[src/rtl/seq_display.sv]
// seq_display: resynchronises the 6-bit launch sequence address into the
// 1 kHz scan domain. It decodes idle / ready / countdown / launch phases from
// the accepted value and drives:
//   - a 2-digit multiplexed 7-segment display,
//   - a launch LED,
//   - a tick / launch buzzer.
// Ports:
//   clk_1k  in   scan clock, all state on posedge
//   rst     in   asynchronous reset, active-low
//   seq     in   [5:0] sequence address, asynchronous to clk_1k
//   seg     out  [6:0] segments a..g, active-high, bit0 = a
//   sel     out  [1:0] digit selects, active-low, sel[1] = tens, sel[0] = units
//   led     out  launch indicator
//   buzz    out  buzzer drive
module seq_display #(
    parameter int unsigned SCAN_DIV = 4,
    parameter int unsigned BEEP_LEN = 100
) (
    input  logic       clk_1k,
    input  logic       rst,
    input  logic [5:0] seq,
    output logic [6:0] seg,
    output logic [1:0] sel,
    output logic       led,
    output logic       buzz
);

    localparam int unsigned SCAN_W = (SCAN_DIV > 1) ? $clog2(SCAN_DIV) : 1;
    localparam int unsigned BEEP_W = $clog2(BEEP_LEN + 1);
    localparam logic [SCAN_W-1:0] SCAN_LAST = SCAN_W'(SCAN_DIV - 1);
    localparam logic [BEEP_W-1:0] BEEP_INIT = BEEP_W'(BEEP_LEN);

    localparam logic [6:0] PAT_R = 7'b1010000;
    localparam logic [6:0] PAT_D = 7'b1011110;

    typedef enum logic [1:0] {
        PH_IDLE,
        PH_READY,
        PH_COUNT,
        PH_LAUNCH
    } phase_t;

    // Standard 7-segment font, bit0 = a.
    function automatic logic [6:0] font(input logic [3:0] d);
        logic [6:0] p;
        case (d)
            4'd0:    p = 7'b0111111;
            4'd1:    p = 7'b0000110;
            4'd2:    p = 7'b1011011;
            4'd3:    p = 7'b1001111;
            4'd4:    p = 7'b1100110;
            4'd5:    p = 7'b1101101;
            4'd6:    p = 7'b1111101;
            4'd7:    p = 7'b0000111;
            4'd8:    p = 7'b1111111;
            4'd9:    p = 7'b1101111;
            default: p = 7'b0000000;
        endcase
        return p;
    endfunction

    logic [5:0]        s1;
    logic [5:0]        s2;
    logic [5:0]        cur;
    logic [SCAN_W-1:0] scan_cnt;
    logic              ptr;
    logic [BEEP_W-1:0] beep_cnt;

    logic [5:0]        cur_nx;
    logic              accept;
    logic              load;
    phase_t            phase;
    logic [4:0]        value;
    logic [1:0]        tens;
    logic [3:0]        units;
    logic [6:0]        tens_pat;
    logic [6:0]        units_pat;
    logic [SCAN_W-1:0] scan_nx;
    logic              ptr_nx;
    logic [BEEP_W-1:0] beep_nx;
    logic [6:0]        seg_nx;
    logic [1:0]        sel_nx;
    logic              led_nx;
    logic              buzz_nx;

    // Capture acceptance and new-countdown-value detection.
    // s2 is accepted once the synchroniser holds the same value in both stages,
    // i.e. two equal consecutive samples; 1-cycle glitches never satisfy this.
    always_comb begin
        accept = 1'b0;
        cur_nx = cur;
        load   = 1'b0;
        if (s1 == s2) begin
            accept = 1'b1;
            cur_nx = s2;
        end
        load = accept && (s2 != cur) && (s2 >= 6'd2) && (s2 <= 6'd31);
    end

    // Phase and decimal decode of the value being accepted this edge.
    always_comb begin
        phase = PH_COUNT;
        value = 5'd0;
        tens  = 2'd0;
        units = 4'd0;
        if (cur_nx == 6'd0) begin
            phase = PH_IDLE;
        end else if (cur_nx == 6'd1) begin
            phase = PH_READY;
        end else if (cur_nx[5]) begin
            phase = PH_LAUNCH;
        end
        value = (phase == PH_LAUNCH) ? cur_nx[4:0] : 5'(6'd32 - cur_nx);
        if (value >= 5'd30) begin
            tens  = 2'd3;
            units = 4'(value - 5'd30);
        end else if (value >= 5'd20) begin
            tens  = 2'd2;
            units = 4'(value - 5'd20);
        end else if (value >= 5'd10) begin
            tens  = 2'd1;
            units = 4'(value - 5'd10);
        end else begin
            tens  = 2'd0;
            units = 4'(value);
        end
    end

    // Digit patterns, scan sequencing, beep and registered output values.
    always_comb begin
        tens_pat  = 7'd0;
        units_pat = 7'd0;
        scan_nx   = scan_cnt + SCAN_W'(1);
        ptr_nx    = ptr;
        beep_nx   = '0;
        buzz_nx   = 1'b0;

        case (phase)
            PH_IDLE: begin
                tens_pat  = 7'd0;
                units_pat = 7'd0;
            end
            PH_READY: begin
                tens_pat  = PAT_R;
                units_pat = PAT_D;
            end
            default: begin
                tens_pat  = font({2'b00, tens});
                units_pat = font(units);
            end
        endcase

        if (scan_cnt == SCAN_LAST) begin
            scan_nx = '0;
            ptr_nx  = ~ptr;
        end

        // Launch phase carries no tick beeps; a pending tick is dropped there.
        if (load) begin
            beep_nx = BEEP_INIT;
        end else if (cur_nx[5]) begin
            beep_nx = '0;
        end else if (beep_cnt != '0) begin
            beep_nx = beep_cnt - BEEP_W'(1);
        end

        if ((cur_nx == 6'd32) || (beep_nx != '0)) begin
            buzz_nx = ~buzz;
        end

        // Select follows the current pointer so each digit is held SCAN_DIV cycles.
        seg_nx = ptr ? tens_pat : units_pat;
        sel_nx = ptr ? 2'b01 : 2'b10;
        led_nx = cur_nx[5];
    end

    // State and output registers.
    always_ff @(posedge clk_1k or negedge rst) begin
        if (!rst) begin
            s1       <= '0;
            s2       <= '0;
            cur      <= '0;
            scan_cnt <= '0;
            ptr      <= 1'b0;
            beep_cnt <= '0;
            seg      <= 7'd0;
            sel      <= 2'b11;
            led      <= 1'b0;
            buzz     <= 1'b0;
        end else begin
            s1       <= seq;
            s2       <= s1;
            cur      <= cur_nx;
            scan_cnt <= scan_nx;
            ptr      <= ptr_nx;
            beep_cnt <= beep_nx;
            seg      <= seg_nx;
            sel      <= sel_nx;
            led      <= led_nx;
            buzz     <= buzz_nx;
        end
    end

endmodule

[config.mk]
export PLATFORM = ihp-sg13g2
export DESIGN_NAME = seq_display
export DESIGN_NICKNAME = d
export VERILOG_FILES = /design/src/rtl/seq_display.sv
export SDC_FILE = /design/constraint.sdc
export NUM_CORES = 1
export LEC_CHECK = 0
export BUFFER_PORTS_ARGS = -buffer_cell sg13g2_buf_4
export CAP_MARGIN = 30
export CORE_ASPECT_RATIO = 0.75
export CORE_UTILIZATION = 40
export CTS_CLUSTER_DIAMETER = 80
export DETAILED_ROUTE_END_ITERATION = 10
export PLACE_DENSITY = 0.54
export SLEW_MARGIN = 10
export SYNTH_ARGS = -nofsm -noshare
export SYNTH_HDL_FRONTEND = slang
export SYNTH_SLANG_ARGS = --single-unit
[constraint.sdc]
create_clock -name clk_1k -period 4.7 [get_ports clk_1k]
set_input_delay 0 -clock clk_1k [delete_from_list [all_inputs] [get_ports clk_1k]]
set_output_delay 0 -clock clk_1k [all_outputs]
set_load 0.01 [all_outputs]
# Word-level counts from Yosys, hierarchy flattened
# Memory sizes are Yosys's and may differ from the RTL's.
# Index checks and enable logic that the tools add are counted.
# Widths: inputs -> output; s select.
[word_totals] latchBits=0 n_memories=1 ff_bits=39 rom_bits=112 word_cells=65 in_bits=8 out_inout_bits=11 ramBits=0
[op_classes] n_eq_ne=10 n_addsub=6 n_reduce_logical=9 div_mod_pow=0 n_bitwise=2 n_lt_le_gt_ge=5 multipliers=0 n_mux=22 n_shift=0
[memory_table] name="(name not given)" depth=16 word_bits=7 read_ports=1 rd_ports_with_merged_regs=0 write_ports=0 line="46" source="case (d)"
[op_table] cell="$mux 7" count=4
[op_table] cell="$pmux 7 s2" count=2
[op_table] cell="$pmux 7 s4" count=1
[op_table] cell="$reduce_bool 7->1" count=2
[op_table] cell="$mux 2" count=6
[op_table] cell="$mux 4" count=3
[op_table] cell="$ge 5x5->1 const B" count=2
[op_table] cell="$eq 2x2->1 const B" count=4
[op_table] cell="$sub 4x4->4 const B" count=2
[op_table] cell="$sub 7x1->7 const B" count=1
[op_table] cell="$eq 6x1->1 const B" count=1
[op_table] cell="$eq 6x6->1" count=1
[op_table] cell="$eq 6x6->1 const B" count=1
[op_table] cell="$ge 6x2->1 const B" count=1
[op_table] cell="$le 6x5->1 const B" count=1
[op_table] cell="$logic_not 6->1" count=1
[op_table] cell="$mux 6" count=1
[op_table] cell="$ne 6x6->1" count=1
[op_table] cell="$ge 5x4->1 const B" count=1
[op_table] cell="$mux 5" count=1
[op_table] cell="$sub 1x5->5 const A" count=1
[op_table] cell="$eq 2x1->1 const B" count=2
[op_table] cell="$logic_not 2->1" count=2
[op_table] cell="$mux 1" count=4
[op_table] cell="5 further kinds" count=8

# Depth between registers and ports, before layout
# Gate-level depths: netlist of the first run.
[depth] depth_word=15 ltp_mapped=12 ltp_nobuf=9

# Worst setup path after synthesis of the first run
# No wires, ideal clock.
[synth_path] kind="register to register" startpoint="register s2[4]" endpoint="register seg[2]" t_arrival_ns=1.442 required_time_ns=4.579 slack_ns=3.136 setup_time_ns=0.121 synth_period_minus_slack_ns=1.564 n_path_buf=2 path_stages_with_launch=11 cell_sequence="dfrbpq_1 buf_8 xor2_1 or3_1 buf_4 o21ai_1 nand4_1 or3_1 nand2_1 a21oi_1 or3_1"
[synth_between] elab_chain_cells=15 word_cells_on_any_way=33 classes_between="4 x add/sub; 3 x order compare; 7 x eq/ne; 15 x mux; 3 x reduce/logical; 1 x memory"
[synth_rtl] element="start, declared" line="63" source="logic [5:0] s2;"
[synth_rtl] element="start signal, assigned" line="181" source="s2 <= '0;"
[synth_rtl] element="start signal, assigned" line="192" source="s2 <= s1;"
[synth_rtl] element="$eq 6x6->1" line="93" source="if (s1 == s2) begin"
[synth_rtl] element="$mux 6 *" line="93"
[synth_rtl] element="parallel branches: the longest is 12 deep, another holds $mem_v2 16x7"
[synth_rtl] element="$mux 7 *" line="172" source="seg_nx = ptr ? tens_pat : units_pat;"
[synth_rtl] element="net seg_nx[2]" line="81" source="logic [6:0] seg_nx;"
[synth_rtl] element="end signal, assigned" line="197" source="seg <= seg_nx;"
[synth_rtl] element="end, declared" line="22" source="output logic [6:0] seg,"
# Mark *: on every way through the listed nets, which the timed path passes. The select of a mux whose other input is x is not followed.
# A chain may end at the register's enable or synchronous reset.

# Worst setup path after layout of the first run
[layout_path] startpoint="register s1[4]" endpoint="register seg[4]"
[layout_between] elab_chain_cells=15 word_cells_on_any_way=33 classes_between="4 x add/sub; 3 x order compare; 7 x eq/ne; 15 x mux; 3 x reduce/logical; 1 x memory"
[layout_rtl] element="start, declared" line="62" source="logic [5:0] s1;"
[layout_rtl] element="start signal, assigned" line="191" source="s1 <= seq;"
[layout_rtl] element="$eq 6x6->1 *" line="93"
[layout_rtl] element="$mux 6 *" line="93"
[layout_rtl] element="net cur_nx[0]" line="69" source="logic [5:0] cur_nx;"
[layout_rtl] element="parallel branches: the longest is 12 deep, another holds $mem_v2 16x7"
[layout_rtl] element="$mux 7 *" line="172"
[layout_rtl] element="net seg_nx[4]" line="81"
# Marks and branches as above.

==> qor.csv, run 1 <==
metric;value;unit
Synth Instances;308;
proportion of layout cells with a drive suffix above 1;0.0914;
Vias/cell;6.75;
clk_skew;9.92;ps
RSZ-0062 raised after global routing;false;
maximum number of pins on one net before global-route repair;9;
HPWL after detailed placement;6.79;mm
drc violations;0;
status;finished clean;
Final TNS setup;0;ps
Period minus WS final;2030;ps
initial DRC count;190;
pins over their fanout limit;0;
H-tree Lvls;3;
worst-skew pair later-pin latency;230;ps
FP Rows;24;
post-route insts no fill;350;
Die Y;128;um
Gate power share;0.372;
Tcrit/Tclk final;0.433;
Final setup viols;0;
Die X;159;um
Pint;786;uW
vias in the first global route;2378;
pre-CTS setup slack;2710;ps
fin util;0.454;
fillers;675;
first-pass GRT wire length;14.3;mm
Hold Crit Class;register to register;
initial antenna violation count;0;
final wirelength;8.58;mm
CTS max path bufs;2;
Tot GR Track Use;0.0612;
post-CTS sizing;0;
worst-path maximum fanout;8;
via count;2363;
Min Hold Slack;212;ps
peak per-stage delay on the critical path;310;ps
Avg WL per Cell;24.5;um
worst slew pin tran;315;ps
Placed Cells;332;
Worst setup EP type;register;
most used cell, CP;a21oi_1;
flops & latches, synth;38;
synth warn;1;
slowest stage cell, crit path;a21oi_1;
syn nets;316;
clock sinks;38;
Worst-path clk slew;40;ps
Worst setup SP type;register;
cts bufs inserted;9;
Post-Synthesis Cell Area;4600;sq um
CTS tree;done;
kind of critical path;register to register;
Placer Congestion;0.459;
Maximum Capacitance Violations;0;
Starting Density;0.411;
worst rel slew slack;0.874;
sequential area share after synthesis;0.405;
Final Worst Setup Slack;2670;ps
CP top delay family;compound AO/OA/AOI/OAI gates;
maximum VDD drop;2.76;mV
clock power share;0.128;
final-report max-slew violation count;0;
Ports;19;
Layout area overhead;10.5;%
global route overflow;0;
Pwr per Cell Area;221;nW/um^2
Post-CTS Repair Setup Buffers;0;
Avg Cell Area, Syn;14.9;sq um
core area;11200;sq um
sequential power share;0.500;
switching fraction of total power;0.298;
root buffer cell;buf_4;
Req. time, crit path;4790;ps
die area;20300;sq um
Max Clock Freq;0.491;GHz
Seq. cell area;1860;sq um
num tapcells;0;
multi-input logic area;2450;sq um
CP Cell Sequence;xor2_1, nor3_2, nand2_2, a21oi_1, inv_1, xnor2_1, a221oi_1, a21oi_1, a22oi_1;
PortBufs;18;
CP bufs+invs;1;
antenna diode count;0;
Final nets;358;
Leak;0.406;uW
switching pwr;335;uW
synth unique cells;32;
arrival time of the worst setup path;2130;ps
final hold vios;0;
antenna-violating nets left;0;
drt pass-1 iters;4;
cell type report:
cell class | count | share of cell area
multi-input combinational | 238 | 0.482
inverter | 12 | 0.0132
clock buffer | 9 | 0.0257
sequential | 38 | 0.366
clock inverter | 2 | 0.00214
timing repair buffer | 51 | 0.111
worst reg2reg max path, delay by kind of cell (launching register included):
family	cells	stage delay, ps
AOI/OAI and AO/OA	4	650
xor gates and xnor gates	2	310
buffers and inverters	1	240
DFF	1	200
and+or+nand+nor	2	510
per-layer routing:
| layer | routed length [um] | part of all wire | GRT usage | vias to the layer above |
|---|---|---|---|---|
| Metal5 | 42 | 0.0049 | 0 | - |
| Metal1 | - | - | - | 1211 |
| Metal3 | 4390 | 0.51 | 0.112 | 72 |
| Metal4 | 281 | 0.033 | 0.000468 | 2 |
| Metal2 | 3870 | 0.45 | 0.135 | 1078 |
power by group through the flow:
| stage | registers, uW | clock network, uW | logic, uW |
|---|---|---|---|
| after floorplan | 560 | 0 | 303 |
| after global placement | 565 | 0 | 413 |
| after detailed placement | 565 | 0 | 410 |
| after CTS | 561 | 150 | 416 |
| after global routing | 567 | 163 | 465 |
| final | 560 | 144 | 417 |
cells in the mapped netlist:
library cell	count	area (sq um)
or2_1	3	27.2
or4_1	2	29.0
inv_1	11	59.9
o21ai_1	29	263
nor2b_1	13	118
a221oi_1	9	131
nor2_1	32	232
dfrbpq_1	38	1860
xor2_1	9	131
and2_1	8	72.6
buf_1	4	29.0
mux2_1	10	181
a21o_1	7	88.9
nor3_1	6	54.4
a21oi_1	23	209
or3_1	6	76.2
nor4_2	1	21.8
buf_4	6	87.1
buf_2	9	81.6
nand2_1	17	123
xnor2_1	7	102
nor4_1	8	87.1
nand2_2	1	10.9
a22oi_1	10	108
nor3_2	1	16.3
and3_2	1	12.7
nand3_1	10	90.7
and3_1	4	50.8
nand4_1	11	120
inv_2	1	7.26
buf_8	1	23.6
nand2b_1	10	90.7
kinds of logic after synthesis:
logic type | Yosys count | synth area share
compound gates | 78 | 0.174
simple gates | 134 | 0.268
xor+xnor | 16 | 0.0505
flops | 38 | 0.405
mux | 10 | 0.0395
buf+inv | 32 | 0.0628
path summary, 6_finish.rpt:
path	startpoint	end	slack, ps	cells after the start
worst max-delay path	s1[4]	seg[4]	2670	9
worst min-delay path	s1[5]	s2[5]	210	0
worst max register to register	s1[4]	seg[4]	2670	9
worst min register to register	s1[5]	s2[5]	210	0
max in group asynchronous	rst	s1[2]	3900	4
min in group asynchronous	rst	beep_cnt[4]	350	2
state kept, by name (all words and copies together) (netlist names):
register	cells
beep_cnt	7
buzz	1
cur	6
ptr	1
s1	6
s2	6
scan_cnt	2
seg	7
sel	2
cells in the final DEF, fill, tap and decap left out, drive strengths merged:
cell type	instances
buf	53
dfrbpq	38
nor2	32
o21ai	29
a21oi	23
nand2	18
inv	14
nor2b	13
nand4	11
nand3	10
nand2b	10
mux2	10
a22oi	10
xor2	9
a221oi	9
nor4	9
and2	8
xnor2	7
a21o	7
dlygate4sd3	7
nor3	7
or3	6
and3	5
or2	3
or4	2
timing repair:
action | CTS | global route
endpoints found under the hold margin | 10 | 0
hold buffers | 7 | 0
setup endpoints to repair | 0 | 0
metrics by stage:
step                      power [uW]  area, sq um
final                           1120         5080
after global routing            1200         5080
after CTS                       1130         5080
after detailed placement         975         4830
after global placement           979         4830
after floorplan                  863         4600
Note: power is estimated with default switching activity, not from simulation.
==> run 2: changes to the inputs <==
Clock period 4.7 ns to 2 ns, I/O delays scaled along.
==> run 2 against run 1 <==
Cell count up 2.6%. Cell area grew 1.4%. Via count decreased by 0.21%. Core utilization rose by 0.63 points. Worst hold slack better by 4.3 ps. Flip-flop and latch count stayed put. Clock skew rose by 2.2 ps. Register-to-register slack lost 2400 ps. Die area unchanged. Fmax increased by 15%. Global-route usage rose by 0.13 points. Critical path type unchanged. Largest cell class unchanged. Largest power group unchanged.
==> qor.csv, run 2 (synthesis gave the netlist of run 1 again) <==
metric;value;unit;change
Tot GR Track Use;0.0625;;was 0.0612
worst slew pin tran;311;ps;was 315 ps
clk_skew;12.1;ps;was 9.92 ps
CP Cell Sequence;xor2_1, or3_1, o21ai_1, nand2_1, buf_1, o21ai_1, a22oi_1, o21ai_1, a221oi_1;;was xor2_1, nor3_2, nand2_2, a21oi_1, inv_1, xnor2_1, a221oi_1, a21oi_1, a22oi_1
num tapcells;0;;unchanged
Die Y;128;um;unchanged
initial antenna violation count;0;;unchanged
Max Clock Freq;0.564;GHz;was 0.491 GHz
final-report max-slew violation count;0;;unchanged
Final nets;367;;was 358
Worst setup EP type;register;;unchanged
top flop regs;beep_cnt: 7 flops, seg: 7 flops;;unchanged
arrival time of the worst setup path;1870;ps;was 2130 ps
Placed Cells;340;;was 332
PortBufs;18;;unchanged
final wirelength;8.74;mm;was 8.58 mm
Pwr per Cell Area;516;nW/um^2;was 221 nW/um^2
CP bufs+invs;1;;unchanged
HPWL after detailed placement;6.79;mm;about the same
initial DRC count;189;;was 190
vias in the first global route;2437;;was 2378
final hold vios;0;;unchanged
drc violations;0;;unchanged
CTS tree;done;;unchanged
Starting Density;0.411;;unchanged
most frequent cells in the layout;38 x dfrbpq_1, 35 x buf_1, 32 x nor2_1, 29 x o21ai_1, 27 x buf_4;;was 38 x dfrbpq_1, 32 x nor2_1, 29 x o21ai_1, 27 x buf_4, 26 x buf_1
routed wl Metal4;270;um;was 281 um
core area;11200;sq um;unchanged
Hold Path Depth;0;;unchanged
clock sinks;38;;unchanged
R2R depth;9;;unchanged
Ports;19;;unchanged
cts bufs inserted;9;;unchanged
worst-skew pair later-pin latency;230;ps;about the same
proportion of layout cells with a drive suffix above 1;0.0919;;was 0.0914
antenna diode count;0;;unchanged
Metal2 wire length;4.12;mm;was 3.87 mm
Placer Congestion;0.477;;was 0.459
CP startpoint;s1[0];;was s1[4]
DR WL Metal3;4.35;mm;was 4.39 mm
Maximum Capacitance Violations;0;;unchanged
Worst setup SP type;register;;unchanged
HP Start;s1[3];;was s1[5]
worst-path maximum fanout;6;;was 8
die area;20300;sq um;unchanged
worst r2r src;s1[0];;was s1[4]
most common cell after layout, fill and taps aside;dfrbpq_1;;unchanged
maximum number of pins on one net before global-route repair;9;;unchanged
first-pass GRT wire length;14.6;mm;was 14.3 mm
maximum VDD drop;11.2;mV;was 2.76 mV
root buffer cell;buf_4;;unchanged
post-route insts no fill;359;;was 350
Layout area overhead;12.1;%;was 10.5%
Period minus WS final;1770;ps;was 2030 ps
CP top delay family;compound AO/OA/AOI/OAI gates;;unchanged
Req. time, crit path;2100;ps;was 4790 ps
antenna-violating nets left;0;;unchanged
Worst-path clk slew;50;ps;was 40 ps
Vias/cell;6.57;;was 6.75
drt pass-1 iters;4;;unchanged
global route overflow;0;;unchanged
status;finished clean;;unchanged
Leak;0.405;uW;was 0.406 uW
Tcrit/Tclk final;0.886;;was 0.433
via count;2358;;was 2363
worst rel slew slack;0.876;;was 0.874
FP Rows;24;;unchanged
Final setup viols;0;;unchanged
CTS max path bufs;2;;unchanged
instance count on the critical path;9;;unchanged
pins over their fanout limit;0;;unchanged
slowest stage cell, crit path;or3_1;;was a21oi_1
kind of critical path;register to register;;unchanged
RSZ-0062 raised after global routing;false;;unchanged
Die X;159;um;unchanged
most used cell, CP;o21ai_1;;was a21oi_1
H-tree Lvls;3;;unchanged
peak per-stage delay on the critical path;250;ps;was 310 ps
Final TNS setup;0;ps;unchanged
fillers;664;;was 675
Hold Crit Class;register to register;;unchanged
Avg WL per Cell;24.4;um;was 24.5 um
## run 2: repair_timing
| action | 4_1_cts | 5_1_grt |
|---|---|---|
| hold buffers | 7 | 0 |
| endpoints found under the hold margin | 10 | 0 |
| gates resized for setup | 0 | 1 |
| endpoints found under the setup margin | 0 | 7 |
| setup buffers | 0 | 1 |
## run 2: path summary, 6_finish.rpt
kind	to	slack, ps
worst min register to register	s2[3]	220
min in group asynchronous	s1[3]	350
worst min-delay path	s2[3]	220
max in group asynchronous	seg[1]	1170
worst max register to register	seg[3]	230
worst max-delay path	seg[3]	230
## run 2: cell type report
cell class                 instances  area, sq um  share of cell area
inverter                          12         67.1              0.0130
clock buffer                       9          131              0.0254
timing repair buffer              60          630               0.122
clock inverter                     2         10.9             0.00211
sequential                        38         1860               0.361
multi-input combinational        238         2450               0.476
## run 2: where the power goes
group / total [uW] / switching [uW] / internal [uW]
clock network: 351 / 183 / 168
registers: 1320 / 85.4 / 1230
logic: 990 / 536 / 454
## run 2: metal layers
metal,vias to the layer above,part of all wire,GRT usage
Metal1,1225,-,-
Metal2,1080,0.47,0.153
Metal3,53,0.50,0.104
Metal4,0,0.031,0
Metal5,-,0,0
## run 2: worst register-to-register path: cells and delay by family (launching register included)
family	cells	stage delay [ps]
AO/OA/AOI/OAI	5	660
XOR/XNOR	1	150
buffers and inverters	1	150
flip-flops	1	210
AND/OR/NAND/NOR	2	490
## run 2: stage by stage
| stage | cell area, sq um | setup WS, ps | hold WS (ps) | power (uW) | util |
|---|---|---|---|---|---|
| after CTS | 5140 | 32.1 | 214 | 2670 | 0.459 |
| after global placement | 4880 | 38.6 | 91.6 | 2310 | 0.436 |
| after floorplan | 4600 | 436 | 32.2 | 2030 | - |
| after detailed placement | 4880 | 65.1 | 91.8 | 2300 | 0.436 |
| after global routing | 5150 | 78.1 | 203 | 2840 | 0.460 |
| final | 5150 | 228 | 217 | 2660 | 0.460 |
==> run 3: changes to the inputs <==
Settings changed: CORE_MARGIN set to 20.
Clock period 2 ns to 1.7 ns, I/O delays scaled along.
==> run 3 against run 2 <==
Largest cell class unchanged. The run now ends with negative setup slack unresolved. Clock skew decreased by 3.0 ps. First-iteration DRC count increased by 2.6%. Clock power increased by 17%. Power increased by 24%. Die area increased by 7.2%. Worst hold slack about the same. Critical endpoint is now seg[2].
==> qor.csv, run 3 (synthesis gave the netlist of run 1 again) <==
metric;value;unit;change
maximum number of pins on one net before global-route repair;9;;unchanged
RSZ-0062 raised after global routing;true;;was false
DR WL Metal3;5.07;mm;was 4.35 mm
FP Rows;23;;was 24
via count;2523;;was 2358
slowest stage cell, crit path;nand4_1;;was or3_1
pins over their fanout limit;0;;unchanged
root buffer cell;buf_4;;unchanged
global route overflow;0;;unchanged
status;finished with violations;;was finished clean
kind of critical path;register to register;;unchanged
Avg WL per Cell;24.6;um;was 24.4 um
num tapcells;0;;unchanged
Ports;19;;unchanged
Final nets;405;;was 367
CTS tree;done;;unchanged
most frequent cells in the layout;59 x buf_1, 34 x dfrbpq_1, 31 x nor2_1, 30 x buf_4, 29 x o21ai_1;;was 38 x dfrbpq_1, 35 x buf_1, 32 x nor2_1, 29 x o21ai_1, 27 x buf_4
Final Worst Setup Slack;-12.2;ps;was 228 ps
first-pass GRT wire length;15.1;mm;was 14.6 mm
Max Clock Freq;0.584;GHz;was 0.564 GHz
clk_skew;9.12;ps;was 12.1 ps
die area;21800;sq um;was 20300 sq um
multi-input logic area;2510;sq um;was 2450 sq um
Layout area overhead;21.0;%;was 12.1%
Final setup viols;2;;was 0
CP top delay family;simple AND/OR/NAND/NOR gates;;was compound AO/OA/AOI/OAI gates
H-tree Lvls;3;;unchanged
PortBufs;18;;unchanged
Die X;164;um;was 159 um
most used cell, CP;or3_2;;was o21ai_1
Leak;0.353;uW;was 0.405 uW
Pwr per Cell Area;595;nW/um^2;was 516 nW/um^2
final hold vios;0;;unchanged
top flop regs;beep_cnt: 7 flops, seg: 7 flops;;unchanged
Hold Crit Class;register to register;;unchanged
worst slew pin tran;311;ps;about the same
proportion of layout cells with a drive suffix above 1;0.169;;was 0.0919
Worst-path clk slew;50;ps;about the same
peak per-stage delay on the critical path;310;ps;was 250 ps
routed wl Metal4;332;um;was 270 um
clock sinks;38;;unchanged
Min Hold Slack;217;ps;about the same
initial DRC count;194;;was 189
Worst setup EP type;register;;unchanged
drt pass-1 iters;4;;unchanged
failing checks;negative setup slack;;
antenna-violating nets left;0;;unchanged
vias in the first global route;2587;;was 2437
Req. time, crit path;1810;ps;was 2100 ps
cts bufs inserted;9;;unchanged
Metal2 wire length;4.38;mm;was 4.12 mm
worst-path maximum fanout;7;;was 6
antenna diode count;0;;unchanged
Die Y;133;um;was 128 um
worst-skew pair later-pin latency;230;ps;about the same
fillers;630;;was 664
Starting Density;0.429;;was 0.411
drc violations;0;;unchanged
arrival time of the worst setup path;1820;ps;was 1870 ps
most common cell after layout, fill and taps aside;buf_1;;was dfrbpq_1
CP bufs+invs;0;;was 1
Maximum Capacitance Violations;0;;unchanged
Placer Congestion;0.472;;was 0.477
worst rel slew slack;0.876;;about the same
maximum VDD drop;11.5;mV;was 11.2 mV
CP Cell Sequence;xor2_1, or3_2, o21ai_1, nand4_1, or3_2, nand2_2, a21oi_2, or3_1;;was xor2_1, or3_1, o21ai_1, nand2_1, buf_1, o21ai_1, a22oi_1, o21ai_1, a221oi_1
Tot GR Track Use;0.0610;;was 0.0625
HPWL after detailed placement;7.45;mm;was 6.79 mm
Seq. cell area;1870;sq um;was 1860 sq um
Vias/cell;6.36;;was 6.57
Period minus WS final;1710;ps;was 1770 ps
core area;10700;sq um;was 11200 sq um
Worst setup SP type;register;;unchanged
R2R Setup Slk;-10;ps;was 230 ps
final-report max-slew violation count;0;;unchanged
Tcrit/Tclk final;1.01;;was 0.886
pre-CTS setup slack;2.30;ps;was 65.1 ps
CTS max path bufs;2;;unchanged
initial antenna violation count;0;;unchanged
final wirelength;9.78;mm;was 8.74 mm
-- run 3: where the power goes --
part	total [uW]	switching (uW)	internal, uW
clock	410	212	198
combinational	1340	714	627
sequential	1560	107	1450
total	3310	1030	2280
-- run 3: stage by stage --
step           utilization  cell area [sq um]  std cells  total power (uW)  TNS (ps)
5_1_grt              0.519               5560        397              3490      -698
3_5_place_dp         0.473               5080        365              2790         0
2_1_floorplan            -               4600        308              2390         0
3_3_place_gp         0.473               5080        365              2800     -15.1
4_1_cts              0.497               5330        383              3210         0
6_report             0.519               5560        397              3310     -14.4
-- run 3: final cells by class --
cell class                      instances  share of cell area
Multi-Input combinational cell        238               0.451
Inverter                               12              0.0124
Clock buffer                            9              0.0235
Sequential cell                        38               0.336
Clock inverter                          2             0.00196
Timing Repair Buffer                   98               0.175
-- run 3: timing repair --
item                       in CTS  in global routing
hold buffers                    7                  0
cloned                          0                  0
hold endpoints to repair        9                  0
setup buffers                   0                 15
setup endpoints to repair       1                  9
resized for setup               0                 31
pin swaps                       1                 30
-- run 3: layer usage --
| layer | GRT usage | share of wire |
|---|---|---|
| Metal3 | 0.118 | 0.52 |
| Metal5 | 0 | 0 |
| Metal2 | 0.126 | 0.45 |
| Metal4 | 0 | 0.034 |
-- run 3: final timing paths --
check	from	end	depth (start not counted)
hold reg to reg	s1[3]	s2[3]	0
hold / removal	s1[3]	s2[3]	0
setup / recovery	s1[0]	seg[2]	8
min in group asynchronous	rst	beep_cnt[4]	2
setup reg to reg	s1[0]	seg[2]	8
max in group asynchronous	rst	s1[5]	4
